===== src/rtl/scan_test_ctrl.sv =====
// Scan-test sequencer for the scan-inserted s27 benchmark: streams patterns into the
// scan chain, issues one capture per pattern and checks captured PO and unloaded responses.
module scan_test_ctrl #(
  parameter int CHAIN_LEN = 3,
  parameter int NUM_PI    = 4,
  parameter int NUM_PO    = 1,
  parameter int CNT_W     = 8
) (
  input  logic                 CK,
  input  logic                 RST,
  input  logic                 START,
  input  logic                 PAT_VALID,
  output logic                 PAT_READY,
  input  logic [CHAIN_LEN-1:0] PAT_SI,
  input  logic [NUM_PI-1:0]    PAT_PI,
  input  logic [NUM_PO-1:0]    EXP_PO,
  input  logic [CHAIN_LEN-1:0] EXP_SO,
  input  logic                 PAT_LAST,
  output logic                 DUT_CKE,
  output logic                 SE,
  output logic                 SI,
  input  logic                 SO,
  output logic [NUM_PI-1:0]    PI,
  input  logic [NUM_PO-1:0]    PO,
  output logic                 BUSY,
  output logic                 DONE,
  output logic                 FAIL,
  output logic [CNT_W-1:0]     FAIL_CNT,
  output logic [CNT_W-1:0]     PAT_CNT
);

  typedef enum logic [2:0] {IDLE, WAIT_PAT, LOAD, CAPTURE, FLUSH, DONE_S} state_t;

  localparam int IDX_W = (CHAIN_LEN > 1) ? $clog2(CHAIN_LEN) : 1;
  localparam logic [IDX_W-1:0] LAST_IDX = IDX_W'(CHAIN_LEN - 1);

  state_t state, next_state;

  logic [IDX_W-1:0]     idx;
  logic [CHAIN_LEN-1:0] si_sh;
  logic [CHAIN_LEN-1:0] exp_so_q;
  logic [NUM_PO-1:0]    exp_po_q;
  logic                 last_q;
  logic [CHAIN_LEN-1:0] pend_so;
  logic                 pending;
  logic                 pend_bad;

  logic se_d, cke_d, ready_d, busy_d, done_d;
  logic session_start, accept, last_shift, unload, so_miss, resolve, pat_bad;

  assign session_start = START && (state == IDLE || state == DONE_S);
  assign accept        = (state == WAIT_PAT) && PAT_VALID;
  assign last_shift    = (idx == LAST_IDX);
  assign unload        = (state == LOAD || state == FLUSH) && pending;
  assign so_miss       = unload && (SO != pend_so[CHAIN_LEN-1]);
  assign resolve       = unload && last_shift;
  // The verdict folds in the current edge's SO bit so a last-bit miss still counts.
  assign pat_bad       = pend_bad | so_miss;

  // NOTE: sequential state uses non-blocking assignments so every register samples
  // pre-edge values, independent of process ordering.
  always_ff @(posedge CK) begin
    if (RST) state <= IDLE;
    else     state <= next_state;
  end

  // NOTE: default assignment first so no path leaves next_state unassigned (no latch).
  always_comb begin
    next_state = state;
    case (state)
      IDLE:     if (START)      next_state = WAIT_PAT;
      WAIT_PAT: if (PAT_VALID)  next_state = LOAD;
      LOAD:     if (last_shift) next_state = CAPTURE;
      CAPTURE:  next_state = last_q ? FLUSH : WAIT_PAT;
      FLUSH:    if (last_shift) next_state = DONE_S;
      DONE_S:   if (START)      next_state = WAIT_PAT;
      default:  next_state = IDLE;
    endcase
  end

  // Control outputs are decoded from next_state and registered, so they switch only at CK.
  always_comb begin
    se_d    = 1'b0;
    cke_d   = 1'b0;
    ready_d = 1'b0;
    busy_d  = 1'b0;
    done_d  = 1'b0;
    case (next_state)
      WAIT_PAT: begin ready_d = 1'b1; busy_d = 1'b1; end
      LOAD:     begin se_d = 1'b1; cke_d = 1'b1; busy_d = 1'b1; end
      CAPTURE:  begin cke_d = 1'b1; busy_d = 1'b1; end
      FLUSH:    begin se_d = 1'b1; cke_d = 1'b1; busy_d = 1'b1; end
      DONE_S:   done_d = 1'b1;
      default:  ;
    endcase
  end

  // NOTE: pattern/response data registers carry no reset; they are always written
  // before use and pending/state qualify them.
  always_ff @(posedge CK) begin
    if (accept) begin
      si_sh    <= PAT_SI << 1;
      exp_so_q <= EXP_SO;
      exp_po_q <= EXP_PO;
      last_q   <= PAT_LAST;
    end else if (state == LOAD && !last_shift) begin
      si_sh <= si_sh << 1;
    end
    if (state == CAPTURE)
      pend_so <= exp_so_q;
    else if (unload)
      pend_so <= pend_so << 1;
  end

  always_ff @(posedge CK) begin
    if (RST) begin
      SE        <= 1'b0;
      SI        <= 1'b0;
      PI        <= '0;
      DUT_CKE   <= 1'b0;
      PAT_READY <= 1'b0;
      BUSY      <= 1'b0;
      DONE      <= 1'b0;
      FAIL      <= 1'b0;
      FAIL_CNT  <= '0;
      PAT_CNT   <= '0;
      pending   <= 1'b0;
      pend_bad  <= 1'b0;
      idx       <= '0;
    end else begin
      SE        <= se_d;
      DUT_CKE   <= cke_d;
      PAT_READY <= ready_d;
      BUSY      <= busy_d;
      DONE      <= done_d;

      if (session_start) begin
        FAIL     <= 1'b0;
        FAIL_CNT <= '0;
        PAT_CNT  <= '0;
        pending  <= 1'b0;
        pend_bad <= 1'b0;
      end

      if (accept) begin
        PI  <= PAT_PI;
        SI  <= PAT_SI[CHAIN_LEN-1];
        idx <= '0;
      end

      if (state == LOAD || state == FLUSH)
        idx <= last_shift ? '0 : idx + 1'b1;

      if (state == LOAD && !last_shift)
        SI <= si_sh[CHAIN_LEN-1];
      else if (state == CAPTURE && last_q)
        SI <= 1'b0;

      if (unload)
        pend_bad <= pat_bad;

      if (resolve) begin
        pending <= 1'b0;
        if (pat_bad) begin
          FAIL <= 1'b1;
          if (FAIL_CNT != '1) FAIL_CNT <= FAIL_CNT + 1'b1;
        end
      end

      if (state == CAPTURE) begin
        pending  <= 1'b1;
        pend_bad <= (PO != exp_po_q);
        if (PAT_CNT != '1) PAT_CNT <= PAT_CNT + 1'b1;
      end
    end
  end

endmodule


===== config.mk =====
export PLATFORM = asap7
export DESIGN_NAME = scan_test_ctrl
export DESIGN_NICKNAME = d
export VERILOG_FILES = /design/src/rtl/scan_test_ctrl.sv
export SDC_FILE = /design/constraint.sdc
export NUM_CORES = 1
export LEC_CHECK = 0
export BUFFER_PORTS_ARGS = -buffer_cell BUFx4_ASAP7_75t_R
export CAP_MARGIN = 20
export CORE_UTILIZATION = 40
export CORNER = WC
export CTS_CLUSTER_DIAMETER = 50
export DETAILED_ROUTE_END_ITERATION = 10
export PLACE_DENSITY = 0.7
export SLEW_MARGIN = 20
export SYNTH_ARGS = -nofsm -noshare
export SYNTH_HDL_FRONTEND = slang
export SYNTH_SLANG_ARGS = --single-unit

===== constraint.sdc =====
# times in ps, capacitances in fF
create_clock -name CK -period 475 [get_ports CK]
set_clock_uncertainty 5 [all_clocks]
set_input_delay 95 -clock CK [delete_from_list [all_inputs] [get_ports CK]]
set_output_delay 95 -clock CK [all_outputs]
set_load 3 [all_outputs]

# Yosys cells after proc, flatten, opt, wreduce, memory -nomap -nowiden
# Index checks and enable logic that the tools add are counted.
dict set report word_totals {
  regBits 44
  input_bits 18
  out_inout_bits 27
  wordCells 95
}
dict set report op_classes {
  n_addsub 3
  n_eq_ne 15
  mux 36
  bitwise 1
  reduce_logical 21
}
# op n
set op_table {}
lappend op_table {{8-bit 2-to-1 mux} 7}
lappend op_table {{3-bit 2-to-1 mux} 9}
lappend op_table {{8-bit by 1-bit adder with 8-bit output (second input constant)} 2}
lappend op_table {{1-bit 2-to-1 mux} 16}
lappend op_table {{8-bit != test (second input constant)} 2}
lappend op_table {{3-bit one-hot mux with 5 select lines} 1}
lappend op_table {{3-bit by 2-bit equality test with 1-bit output (second input constant)} 4}
lappend op_table {{3-bit equality test (second input constant)} 4}
lappend op_table {{3-bit nonzero test} 3}
lappend op_table {{1-bit logical AND} 7}
lappend op_table {{3-bit by 1-bit equality test with 1-bit output (second input constant)} 2}
lappend op_table {{2-bit 2-to-1 mux} 3}
lappend op_table {{2-bit nonzero test} 3}
lappend op_table {{2-bit OR reduction} 2}
lappend op_table {{4-bit OR reduction} 1}
lappend op_table {{3-bit zero test} 1}
lappend op_table {{3-bit OR reduction} 1}
lappend op_table {{2-bit by 1-bit adder with 2-bit output (second input constant)} 1}
lappend op_table {{2-bit equality test (second input constant)} 1}
lappend op_table {{1-bit logical OR} 2}
lappend op_table {{1-bit != test} 2}
lappend op_table {{1-bit zero test} 1}
lappend op_table {{1-bit bitwise OR} 1}

# Logic depth before layout (Yosys ltp)
# Gate-level depths: netlist (run 1).
dict set report depth {
  word_depth 7
  mapped_depth 8
  depth_no_buf 5
}

# Least setup slack after synthesis (run 1)
# Ideal clock, no wire load.
dict set report synth_path {
  path_kind {register -> register}
  startpoint {register FAIL_CNT[1]}
  endpoint {register FAIL_CNT[1]}
  setup_time_ps 29.9
  arrival_ps 374.0
  required_time_ps 440.1
  slack_ps 66.1
  path_stages_with_launch 6
  path_buffers 0
  period_less_slack_ps 408.9
  path_cell_list {DFFHQNx1 > OR4x1 > OR4x1 > OR3x1 > AO21x1 > AOI21x1}
}
dict set report synth_via {
  elab_chain_cells 4
  elab_cells_between_ends 6
  cone_classes {add/sub: 1; eq/ne: 1; mux: 4}
}
# element line_no
set synth_rtl {}
lappend synth_rtl {{from (decl)} 28} ;# output logic [CNT_W-1:0] FAIL_CNT,
lappend synth_rtl {{from (signal assigned)} 166} ;# if (FAIL_CNT != '1) FAIL_CNT <= FAIL_CNT + 1'b1;
lappend synth_rtl {{8-bit by 1-bit adder with 8-bit output, or another cell as far along} 166}
lappend synth_rtl {{8-bit 2-to-1 mux} 166}
lappend synth_rtl {{8-bit 2-to-1 mux} 164} ;# if (pat_bad) begin
lappend synth_rtl {{8-bit 2-to-1 mux (*)} 162} ;# if (resolve) begin
# Mark *: on every way between the ends. The rest lies on a longest branch, timed or not.
# A chain may end at the register's enable or synchronous reset.

# Worst setup path after layout (run 1)
dict set report layout_path {
  startpoint {register state[2]}
  endpoint {register BUSY}
}
dict set report layout_via {
  elab_chain_cells 6
  elab_cells_between_ends 18
  cone_classes {eq/ne: 9; mux: 6; reduce/logical: 3}
}
# element line_no
set layout_rtl {}
lappend layout_rtl {{from (decl)} 37} ;# state_t state, next_state;
lappend layout_rtl {{from (signal assigned)} 64} ;# else state <= next_state;
lappend layout_rtl {{3-bit equality test / 3-bit zero test (equally long branches)} 70} ;# case (state)
lappend layout_rtl {{2-bit OR reduction (no source line)} -}
lappend layout_rtl {{3-bit one-hot mux with 5 select lines (*)} 70}
lappend layout_rtl {{3-bit equality test, or another cell as far along} 88} ;# case (next_state)
lappend layout_rtl {{4-bit OR reduction (no source line) (*)} -}
lappend layout_rtl {{1-bit 2-to-1 mux (*)} 88}
lappend layout_rtl {{to (signal assigned)} 134} ;# BUSY <= busy_d;
lappend layout_rtl {{to (decl)} 25} ;# output logic BUSY,
# Marks and branches as above.

==> results of run 1 <==
==> state kept, by name, indices dropped and copies added, names as in the netlist, 2 cells and up <==
signal    count
si_sh         2
state         3
PI            4
FAIL_CNT      8
exp_so_q      3
pend_so       3
idx           2
PAT_CNT       8
==> layer usage <==
layer	track usage [%]	share of wire (%)	routed length [um]
M2	14.12	42	248
M3	10.83	44	258
M4	2.873	11	66
M5	1.475	2.7	16
M6	0	0	0
M7	0	0	0
==> stage by stage <==
stage | power, W | cell area [um2] | setup slack, ps
6_report | 0.0001952 | 40.07 | 42.26
3_5_place_dp | 0.0001539 | 39.35 | 47.16
5_1_grt | 0.0002020 | 40.07 | 27.86
3_3_place_gp | 0.0001538 | 39.35 | 55.18
2_1_floorplan | 0.0001462 | 34.28 | 66.13
4_1_cts | 0.0001966 | 40.07 | 42.32
==> synthesized netlist by cell type, drive strengths merged, types with 2 or more instances <==
| cell | n | area share, % |
|---|---|---|
| AND2 | 8 | 2.0 |
| AND3 | 11 | 2.8 |
| AND4 | 4 | 1.2 |
| AND5 | 3 | 1.5 |
| AO21 | 25 | 6.4 |
| AO221 | 2 | 0.85 |
| AO32 | 2 | 0.68 |
| AOI21 | 8 | 2.7 |
| AOI211 | 2 | 1.0 |
| BUF | 22 | 6.0 |
| DFFHQN | 44 | 37 |
| INV | 46 | 5.9 |
| NAND2 | 13 | 3.5 |
| NOR2 | 10 | 2.6 |
| OA21 | 11 | 3.3 |
| OA211 | 12 | 4.1 |
| OAI21 | 5 | 1.7 |
| OR2 | 12 | 3.1 |
| OR3 | 18 | 4.6 |
| OR4 | 7 | 2.1 |
| XNOR2 | 5 | 2.4 |
| XOR2 | 2 | 0.98 |
==> worst max-delay path by stage <==
| stage | start | cells past startpoint | to |
|---|---|---|---|
| final | state[2]$_SDFF_PP0_ | 6 | BUSY$_SDFF_PP0_ |
| after global routing | state[2]$_SDFF_PP0_ | 6 | BUSY$_SDFF_PP0_ |
| after CTS | state[2]$_SDFF_PP0_ | 6 | BUSY$_SDFF_PP0_ |
| after detailed placement | state[2]$_SDFF_PP0_ | 6 | BUSY$_SDFF_PP0_ |
| after floorplan | FAIL_CNT[1]$_SDFF_PP0_ | 5 | FAIL_CNT[1]$_SDFF_PP0_ |
| after global placement | state[2]$_SDFF_PP0_ | 6 | BUSY$_SDFF_PP0_ |
==> report_power, final <==
part	switching, W	internal [W]
Sequential	0.00000590	0.000101
Combinational	0.0000203	0.0000219
Clock	0.0000274	0.0000177
==> area by class of cell <==
| type | instances | area (um2) | share of cell area [%] |
|---|---|---|---|
| Sequential cell | 44 | 12.83 | 32.02 |
| Clock inverter | 1 | 0.07290 | 0.1820 |
| Inverter | 46 | 2.012 | 5.022 |
| Timing Repair Buffer | 54 | 5.220 | 13.03 |
| Clock buffer | 7 | 0.6415 | 1.601 |
| Tap cell | 66 | 1.925 | 4.803 |
| Multi-Input combinational cell | 167 | 17.36 | 43.34 |
==> critical path: cells and delay by family (launching register included) <==
family	cells	cell delay, ps
simple gates	2	80
compound gates	2	95
flops	1	118
buf+inv	2	121
==> logic make-up after synthesis <==
group	count (synthesis)	synth area share, %
AO/OA/AOI/OAI	71	22.63
XOR/XNOR	7	3.360
AND/OR/NAND/NOR	89	24.67
flip-flops	44	37.43
buffers and inverters	68	11.91
==> metrics.log, run 1 <==
INFO  metric rr_endpoint = BUSY$_SDFF_PP0_
INFO  metric place.detailed.instances = 377
INFO  metric finalHoldViolCount = 0
INFO  metric clkSinkCount = 44
INFO  metric power-per-cell-area = 4872 nW/um2
INFO  metric timing.reg2reg.setup_slack = 42 ps
INFO  metric whs_endpoint = si_sh[1]$_SDFFCE_PN0P_
INFO  metric worst-endpoint-required = 540 ps
INFO  metric yosys_warnings = 1
INFO  metric timing.setup.tns = 0 ps
INFO  metric detail_route.wirelength = 589 um
INFO  metric finalHoldWorstSlack = 35.69 ps
INFO  metric r2r_cell_count = 6
INFO  metric synth_area_per_cell = 0.1229 um2
INFO  metric worst_slew_pin_slew = 107.0 ps
INFO  metric layout-drive-gt1-share = 36.05%
INFO  metric worstPathMaxFanout = 13
INFO  metric clkSlewWorstSetupHoldPaths = 62 ps
INFO  metric place_hpwl = 457.3 um
INFO  metric drt_pass1_iterations = 4
INFO  metric cts_max_path_buffers = 2
INFO  metric period_needed = 432.7 ps
INFO  metric netlist-cell-type-count = 38
INFO  metric layout.core_utilization = 48.98%
INFO  metric grt_max_degree = 16
INFO  metric hold_path_depth = 3
INFO  metric grt_pass1_wl = 992 um
INFO  metric cells_along_the_critical_path = BUFx2 -> AND3x1 -> BUFx2 -> AO221x1 -> OR4x1 -> AO21x1
INFO  metric cp_slowest_cell = DFFHQNx1
INFO  metric crit_path_frequent_cell = BUFx2
INFO  metric synth_area = 34.28 um2
INFO  metric placement.io_buffers = 44
INFO  metric htree_levels = 2
INFO  metric finish.cell_count_without_fillers = 385
INFO  metric seq_area_frac_synth = 37.43%
INFO  metric yosys_register_bits = 44
INFO  metric timing.fmax = 2311 MHz
INFO  metric initial_core_util = 41.91%
INFO  metric hold_buffers = 0
INFO  metric static-leakage-power = 555.3 nW
INFO  metric critical_path.reg2reg.startpoint = state[2]$_SDFF_PP0_
INFO  metric report.final.setup_viol = 0
INFO  metric layout.cells.most_common = INVx1
INFO  metric cts_tree = built
INFO  metric critical_path_class = reg2reg
INFO  metric grt_overflow = 0
INFO  metric post_drt_wl_per_cell = 1.530 um
INFO  metric core_area = 81.79 um2
INFO  metric design.die.area = 126.7 um2
INFO  metric cp-end-kind = flip-flop
INFO  metric syn_inst = 279
INFO  metric final.fill_count = 422
INFO  metric rsz0062_at_grt = no
INFO  metric max_transition_viols_final = 0
INFO  metric cts_buffers = 5
INFO  metric boundaryPins = 45
INFO  metric max-slew-margin-rel = 66.57%
INFO  metric min-delay-path-class = in2reg
INFO  metric horiz_die_dim = 11.26 um
INFO  metric max_stage_delay = 118 ps
INFO  metric ir_drop = 0.001386 V
INFO  metric drt_drc_violations_left = 0
INFO  metric last_weighted_congestion_value_of_the_routability_driven_placer = 0.5349
INFO  metric status = complete, no violations
INFO  metric hp-start = PAT_SI[0]
INFO  metric synth_top_flop_cell = DFFHQNx1
INFO  metric synthArstFlopShare = 0%
INFO  metric core.rowCount = 33
INFO  metric cts-root-buf = BUFx2
INFO  metric post_cts.resized_instances = 0
INFO  metric chipHeight = 11.26 um
INFO  metric fin_crit_sh = 91.10%
INFO  metric global_route_usage_over_all_layers = 5.975%
INFO  metric critical_path.startpoint_type = flip-flop
INFO  metric diodes = 0
INFO  metric finalNetCount = 336
INFO  metric syn_nets = 297
INFO  metric clock_latency_on_the_worst_skew_pair = 83 ps
INFO  metric cts_setup_buffers = 0
INFO  metric vias = 2405
INFO  metric critPathArrivalTime = 498 ps
INFO  metric antenna_left = 0
INFO  metric first_global_vias = 2275
INFO  metric dr.first_iter.drc_count = 90
INFO  metric area.growth.synth_to_final = 16.88%
INFO  metric cap_violations = 0
INFO  metric mostFrequentLayoutCells = INVx1 (46), DFFHQNx1 (44), BUFx4 (44)
INFO  metric vias_per_cell = 6.247
Note: power is estimated with default switching activity, not from simulation.
==> inputs of run 2 (changes only) <==
--- a/config.mk
+++ b/config.mk
@@ -11,7 +11,7 @@
 export CORNER = WC
 export CTS_CLUSTER_DIAMETER = 50
 export DETAILED_ROUTE_END_ITERATION = 10
-export PLACE_DENSITY = 0.7
+export PLACE_DENSITY = 0.72
 export SLEW_MARGIN = 20
 export SYNTH_ARGS = -nofsm -noshare
 export SYNTH_HDL_FRONTEND = slang
==> metrics.log, run 2 (synthesis gave the netlist of run 1 again) <==
INFO  metric chipHeight = 11.26 um (unchanged)
INFO  metric horiz_die_dim = 11.26 um (unchanged)
INFO  metric grt_max_degree = 16 (unchanged)
INFO  metric hold_path_depth = 3 (unchanged)
INFO  metric critPathArrivalTime = 518 ps (was 498 ps)
INFO  metric clkSinkCount = 44 (unchanged)
INFO  metric timing.reg2reg.setup_slack = 38 ps (was 42 ps)
INFO  metric cap_violations = 0 (unchanged)
INFO  metric static-leakage-power = 564.8 nW (was 555.3 nW)
INFO  metric layout-drive-gt1-share = 36.05% (unchanged)
INFO  metric first_global_vias = 2327 (was 2275)
INFO  metric layout.cells.most_common = INVx1 (unchanged)
INFO  metric m2Wirelength = 257 um (was 248 um)
INFO  metric wl_m3 = 273 um (was 258 um)
INFO  metric finalNetCount = 336 (unchanged)
INFO  metric global_route_usage_over_all_layers = 6.230% (was 5.975%)
INFO  metric core_area = 81.79 um2 (unchanged)
INFO  metric max_transition_viols_final = 0 (unchanged)
INFO  metric m4_wirelength = 63 um (was 66 um)
INFO  metric r2r_cell_count = 6 (unchanged)
INFO  metric detail_route.wirelength = 611 um (was 589 um)
INFO  metric cp-end-kind = flip-flop (unchanged)
INFO  metric dr.first_iter.drc_count = 36 (was 90)
INFO  metric worst-endpoint-required = 556 ps (was 540 ps)
INFO  metric drt_drc_violations_left = 0 (unchanged)
INFO  metric dpl_worst_slack = 46.35 ps (was 47.16 ps)
INFO  metric status = complete, no violations (unchanged)
INFO  metric hp-start = PAT_SI[0] (unchanged)
INFO  metric grt_overflow = 0 (unchanged)
INFO  metric report.final.setup_viol = 0 (unchanged)
INFO  metric area.growth.synth_to_final = 17.95% (was 16.88%)
INFO  metric boundaryPins = 45 (unchanged)
INFO  metric placedInstanceArea = 39.35 um2 (unchanged)
INFO  metric core.rowCount = 33 (unchanged)
INFO  metric post_drt_wl_per_cell = 1.587 um (was 1.530 um)
INFO  metric post-route-cell-area = 40.43 um2 (was 40.07 um2)
INFO  metric cts_max_path_buffers = 2 (unchanged)
INFO  metric placement.io_buffers = 44 (unchanged)
INFO  metric grt_pass1_wl = 1028 um (was 992 um)
INFO  metric rr_endpoint = PAT_CNT[5]$_SDFF_PP0_ (was BUSY$_SDFF_PP0_)
INFO  metric place.detailed.instances = 377 (unchanged)
INFO  metric hold_buffers = 0 (unchanged)
INFO  metric cts_tree = built (unchanged)
INFO  metric worst_slew_pin_slew = 109.1 ps (was 107.0 ps)
INFO  metric maxUsedRoutingLayer = M5 (unchanged)
INFO  metric period_needed = 437.3 ps (was 432.7 ps)
INFO  metric antenna_left = 0 (unchanged)
INFO  metric max-slew-margin-rel = 65.89% (was 66.57%)
INFO  metric vias = 2478 (was 2405)
INFO  metric vias_per_cell = 6.436 (was 6.247)
INFO  metric diodes = 0 (unchanged)
INFO  metric rsz0062_at_grt = no (unchanged)
INFO  metric design.die.area = 126.7 um2 (unchanged)
INFO  metric report.power.total = 0.0002125 W (was 0.0001952 W)
INFO  metric post_cts.resized_instances = 0 (unchanged)
INFO  metric last_weighted_congestion_value_of_the_routability_driven_placer = 0.5283 (was 0.5349)
INFO  metric critical_path.startpoint_type = flip-flop (unchanged)
INFO  metric critical_path.reg2reg.startpoint = state[1]$_SDFF_PP0_ (was state[2]$_SDFF_PP0_)
INFO  metric drt_pass1_iterations = 4 (unchanged)
INFO  metric cts-root-buf = BUFx2 (unchanged)
INFO  metric mostFrequentLayoutCells = INVx1 (46), DFFHQNx1 (44), BUFx4 (44) (unchanged)
INFO  metric timing.setup.tns = 0 ps (unchanged)
INFO  metric whs_endpoint = si_sh[1]$_SDFFCE_PN0P_ (unchanged)
INFO  metric place_hpwl = 465.3 um (was 457.3 um)
INFO  metric worstPathMaxFanout = 13 (unchanged)
INFO  metric timing.fmax = 2287 MHz (was 2311 MHz)
INFO  metric power-per-cell-area = 5256 nW/um2 (was 4872 nW/um2)
INFO  metric cts_buffers = 5 (unchanged)
INFO  metric initial_core_util = 41.91% (unchanged)
INFO  metric final_worst_setup_slack = 37.70 ps (was 42.26 ps)
INFO  metric largestRegisters = FAIL_CNT x8, PAT_CNT x8, PI x4 (unchanged)
INFO  metric htree_levels = 2 (unchanged)
INFO  metric min-delay-path-class = in2reg (unchanged)
INFO  metric finalHoldViolCount = 0 (unchanged)
INFO  metric ir_drop = 0.001714 V (was 0.001386 V)
INFO  metric clock_latency_on_the_worst_skew_pair = 86 ps (was 83 ps)
INFO  metric clkSlewWorstSetupHoldPaths = 70 ps (was 62 ps)
INFO  metric finish.cell_count_without_fillers = 385 (unchanged)
INFO  metric cts_setup_buffers = 0 (unchanged)
INFO  metric critical_path_class = reg2reg (unchanged)
INFO  metric fin_crit_sh = 92.06% (was 91.10%)
-- run 2: changes by cell type in the layout (fill, tap and decap cells not counted) --
cell	previous run	this run
BUFx2	16	15
BUFx24	0	1
-- run 2: final cells by class --
| cell class | instances | area, um2 |
|---|---|---|
| inverter | 46 | 2.012 |
| clock buffer | 7 | 1.006 |
| clock inverter | 1 | 0.07290 |
| sequential | 44 | 12.83 |
| multi-input combinational | 167 | 17.36 |
| tap | 66 | 1.925 |
| fill | 446 | 41.36 |
| timing repair buffer | 54 | 5.220 |
-- run 2: how the worst max path moves through the flow --
stage,from,to,slack [ps]
after global routing,state[1]$_SDFF_PP0_,BUSY$_SDFF_PP0_,24
after CTS,state[1]$_SDFF_PP0_,PAT_CNT[5]$_SDFF_PP0_,41
after global placement,state[1]$_SDFF_PP0_,BUSY$_SDFF_PP0_,54
after floorplan,FAIL_CNT[1]$_SDFF_PP0_,FAIL_CNT[1]$_SDFF_PP0_,66
final,state[1]$_SDFF_PP0_,PAT_CNT[5]$_SDFF_PP0_,38
after detailed placement,state[1]$_SDFF_PP0_,BUSY$_SDFF_PP0_,46
-- run 2: through the flow --
stage          hold WS, ps  utilization [%]
2_1_floorplan        68.87                -
3_3_place_gp         71.72            48.11
3_5_place_dp         71.34            48.11
4_1_cts              29.06            49.43
5_1_grt              25.54            49.43
6_report             30.00            49.43
-- run 2: report_power, final --
part | internal [W] | switching [W]
Combinational | 0.0000219 | 0.0000206
Sequential | 0.000101 | 0.00000570
Clock | 0.0000327 | 0.0000297
-- run 2: per-layer routing --
metal	vias up	track usage [%]
M6	0	0
M3	147	11.34
M1	1006	-
M5	0	1.743
M7	-	0
M2	1302	14.70
M4	23	2.744
-- run 2: worst max-delay path: stages, from the launching register on --
cell,delay (ps)
DFFHQNx1,133
INVx1,46
AND3x1,49
BUFx2,62
NAND2x1,32
OR4x1,68
AO21x2,41
==> inputs of run 3 (changes only) <==
--- a/config.mk
+++ b/config.mk
@@ -7,11 +7,12 @@
 export LEC_CHECK = 0
 export BUFFER_PORTS_ARGS = -buffer_cell BUFx4_ASAP7_75t_R
 export CAP_MARGIN = 20
+export CORE_ASPECT_RATIO = 1.25
 export CORE_UTILIZATION = 40
 export CORNER = WC
 export CTS_CLUSTER_DIAMETER = 50
 export DETAILED_ROUTE_END_ITERATION = 10
-export PLACE_DENSITY = 0.72
+export PLACE_DENSITY_LB_ADDON = 0.3
 export SLEW_MARGIN = 20
 export SYNTH_ARGS = -nofsm -noshare
 export SYNTH_HDL_FRONTEND = slang
==> constraint.sdc (replaced) <==
# times in ps, capacitances in fF
create_clock -name CK -period 475 [get_ports CK]
set_clock_uncertainty 5 [all_clocks]
set_input_delay 95 -clock CK [delete_from_list [all_inputs] [get_ports CK]]
set_output_delay 95 -clock CK [all_outputs]
set_load 1 [all_outputs]
==> metrics.log, run 3 (synthesis gave the netlist of run 1 again) <==
INFO  metric vias = 2418 (was 2478)
INFO  metric clockPowerShare = 33.2% (was 29.4%)
INFO  metric layout-drive-gt1-share = 35.65% (was 36.05%)
INFO  metric pwr-share-comb = 18.6% (was 20.2%)
INFO  metric vias_per_cell = 6.153 (was 6.436)
INFO  metric layout.core_utilization = 48.49% (was 49.43%)
INFO  metric m2Wirelength = 245 um (was 257 um)
INFO  metric critical_path_class = reg2reg (unchanged)
INFO  metric boundaryPins = 45 (unchanged)
INFO  metric drt_drc_violations_left = 0 (unchanged)
INFO  metric cp-end-kind = flip-flop (unchanged)
INFO  metric finalHoldWorstSlack = 32.08 ps (was 30.00 ps)
INFO  metric max_stage_delay = 116 ps (was 133 ps)
INFO  metric static-leakage-power = 567.8 nW (was 564.8 nW)
INFO  metric area.growth.synth_to_final = 19.14% (was 17.95%)
INFO  metric fin_crit_sh = 92.92% (was 92.06%)
INFO  metric swShare = 25.31% (was 26.32%)
INFO  metric switching_power = 0.00005646 W (was 0.00005593 W)
INFO  metric cts_buffers = 5 (unchanged)
INFO  metric grt_pass1_wl = 1038 um (was 1028 um)
INFO  metric mostFrequentLayoutCells = INVx1 (46), DFFHQNx1 (44), BUFx4 (44) (unchanged)
INFO  metric worstPathMaxFanout = 6 (was 13)
INFO  metric detail_route.wirelength = 622 um (was 611 um)
INFO  metric report.final.setup_viol = 0 (unchanged)
INFO  metric post_cts.resized_instances = 0 (unchanged)
INFO  metric timing.setup.tns = 0 ps (unchanged)
INFO  metric period_needed = 441.4 ps (was 437.3 ps)
INFO  metric timing.critical_path.buf_inv = 0 (was 2)
INFO  metric min-delay-path-class = in2reg (unchanged)
INFO  metric placement.io_buffers = 44 (unchanged)
INFO  metric p_int = 0.0001661 W (was 0.0001560 W)
INFO  metric finalHoldViolCount = 0 (unchanged)
INFO  metric path_delay_family = simple AND/OR/NAND/NOR gates (unchanged)
INFO  metric crit_path_frequent_cell = OR4x1
INFO  metric final_worst_setup_slack = 33.62 ps (was 37.70 ps)
INFO  metric finish.cell_count_without_fillers = 393 (was 385)
INFO  metric cap_violations = 0 (unchanged)
INFO  metric max-slew-margin-rel = 63.91% (was 65.89%)
INFO  metric hold_buffers = 0 (unchanged)
INFO  metric htree_levels = 2 (unchanged)
INFO  metric post_drt_wl_per_cell = 1.583 um (was 1.587 um)
INFO  metric core.rowCount = 38 (was 33)
INFO  metric cells_along_the_critical_path = OR4x1 -> OR4x1 -> OR3x1 -> AO21x1 -> AOI21x1 (was INVx1 -> AND3x1 -> BUFx2 -> NAND2x1 -> OR4x1 -> AO21x2)
INFO  metric horiz_die_dim = 10.28 um (was 11.26 um)
INFO  metric r2r_cell_count = 5 (was 6)
INFO  metric diodes = 0 (unchanged)
INFO  metric antenna_left = 0 (unchanged)
INFO  metric p_seq_share = 48.2% (was 50.5%)
INFO  metric cts_setup_buffers = 0 (unchanged)
INFO  metric layout.cells.most_common = INVx1 (unchanged)
INFO  metric worst-endpoint-required = 533 ps (was 556 ps)
INFO  metric grt_overflow = 0 (unchanged)
INFO  metric cp_slowest_cell = DFFHQNx1 (unchanged)
INFO  metric cts_max_path_buffers = 2 (unchanged)
INFO  metric core_area = 84.21 um2 (was 81.79 um2)
INFO  metric largestRegisters = FAIL_CNT x8, PAT_CNT x8, PI x4 (unchanged)
INFO  metric drt_pass1_iterations = 3 (was 4)
INFO  metric grt_max_degree = 16 (unchanged)
INFO  metric ir_drop = 0.001506 V (was 0.001714 V)
INFO  metric m4_wirelength = 42 um (was 63 um)
INFO  metric dpl_worst_slack = 49.83 ps (was 46.35 ps)
INFO  metric cts-root-buf = BUFx2 (unchanged)
INFO  metric global_route_usage_over_all_layers = 6.164% (was 6.230%)
INFO  metric cts_tree = built (unchanged)
INFO  metric worst_slew_pin_slew = 115.5 ps (was 109.1 ps)
INFO  metric rsz0062_at_grt = no (unchanged)
INFO  metric design.die.area = 126.9 um2 (was 126.7 um2)
INFO  metric place_hpwl = 483 um (was 465.3 um)
INFO  metric chipHeight = 12.35 um (was 11.26 um)
INFO  metric hold_path_depth = 3 (unchanged)
INFO  metric critical_path_cell_count = 5 (was 6)
INFO  metric clkSlewWorstSetupHoldPaths = 70 ps (about the same)
INFO  metric clock_latency_on_the_worst_skew_pair = 86 ps (about the same)
INFO  metric place.detailed.instances = 385 (was 377)
INFO  metric clkSinkCount = 44 (unchanged)
INFO  metric critical_path.startpoint_type = flip-flop (unchanged)
INFO  metric power-per-cell-area = 5463 nW/um2 (was 5256 nW/um2)
INFO  metric initial_core_util = 40.70% (was 41.91%)
INFO  metric first_global_vias = 2377 (was 2327)
INFO  metric status = complete, no violations (unchanged)
INFO  metric timing.fmax = 2266 MHz (was 2287 MHz)
INFO  metric wl_m3 = 318 um (was 273 um)
INFO  metric critPathArrivalTime = 499 ps (was 518 ps)
INFO  metric last_weighted_congestion_value_of_the_routability_driven_placer = 0.5466 (was 0.5283)
INFO  metric max_transition_viols_final = 0 (unchanged)
INFO  metric finalNetCount = 334 (was 336)
INFO  metric dr.first_iter.drc_count = 70 (was 36)
==> run 3: area by class of cell <==
cell class / instances / area (um2)
multi-input cells: 167 / 17.36
clock inverters: 1 / 0.1021
flip-flops and latches: 44 / 12.83
well taps: 76 / 2.216
clock buffers: 7 / 1.239
repair buffers: 52 / 5.074
inverters: 46 / 2.012
fillers: 443 / 43.38
==> run 3: worst reg2reg max path: stages (launching register included) <==
cell	delay (ps)
DFFHQNx1	116
OR4x1	89
OR4x1	76
OR3x1	69
AO21x1	45
AOI21x1	18
==> run 3: power groups by stage <==
stage	registers, W	logic (W)	clock network, W
detailed placement	0.000111	0.0000415	0
CTS	0.000108	0.0000418	0.0000745
floorplan	0.000110	0.0000345	0
global route	0.000108	0.0000441	0.0000770
global placement	0.000111	0.0000417	0
finish	0.000107	0.0000415	0.0000741
==> run 3: per-layer routing <==
metal	vias to the layer above	part of all wire [%]	GRT usage (%)
M4	23	6.8	2.247
M7	-	0	0
M5	0	2.6	1.559
M3	104	51	13.65
M2	1289	39	12.34
M6	0	0	0
M1	1002	-	-
==> run 3: final timing paths <==
path	slack [ps]	to	startpoint
max	34	FAIL_CNT[4]$_SDFF_PP0_	FAIL_CNT[0]$_SDFF_PP0_
min	32	si_sh[1]$_SDFFCE_PN0P_	PAT_SI[0]
max reg2reg	34	FAIL_CNT[4]$_SDFF_PP0_	FAIL_CNT[0]$_SDFF_PP0_
min reg2reg	70	si_sh[1]$_SDFFCE_PN0P_	si_sh[1]$_SDFFCE_PN0P_
==> run 3: through the flow <==
stage               total power, W  instance area, um2
detailed placement       0.0001527               39.50
finish                   0.0002231               40.84
global placement         0.0001528               39.50
floorplan                0.0001450               34.28
global route             0.0002292               40.84
CTS                      0.0002239               40.84
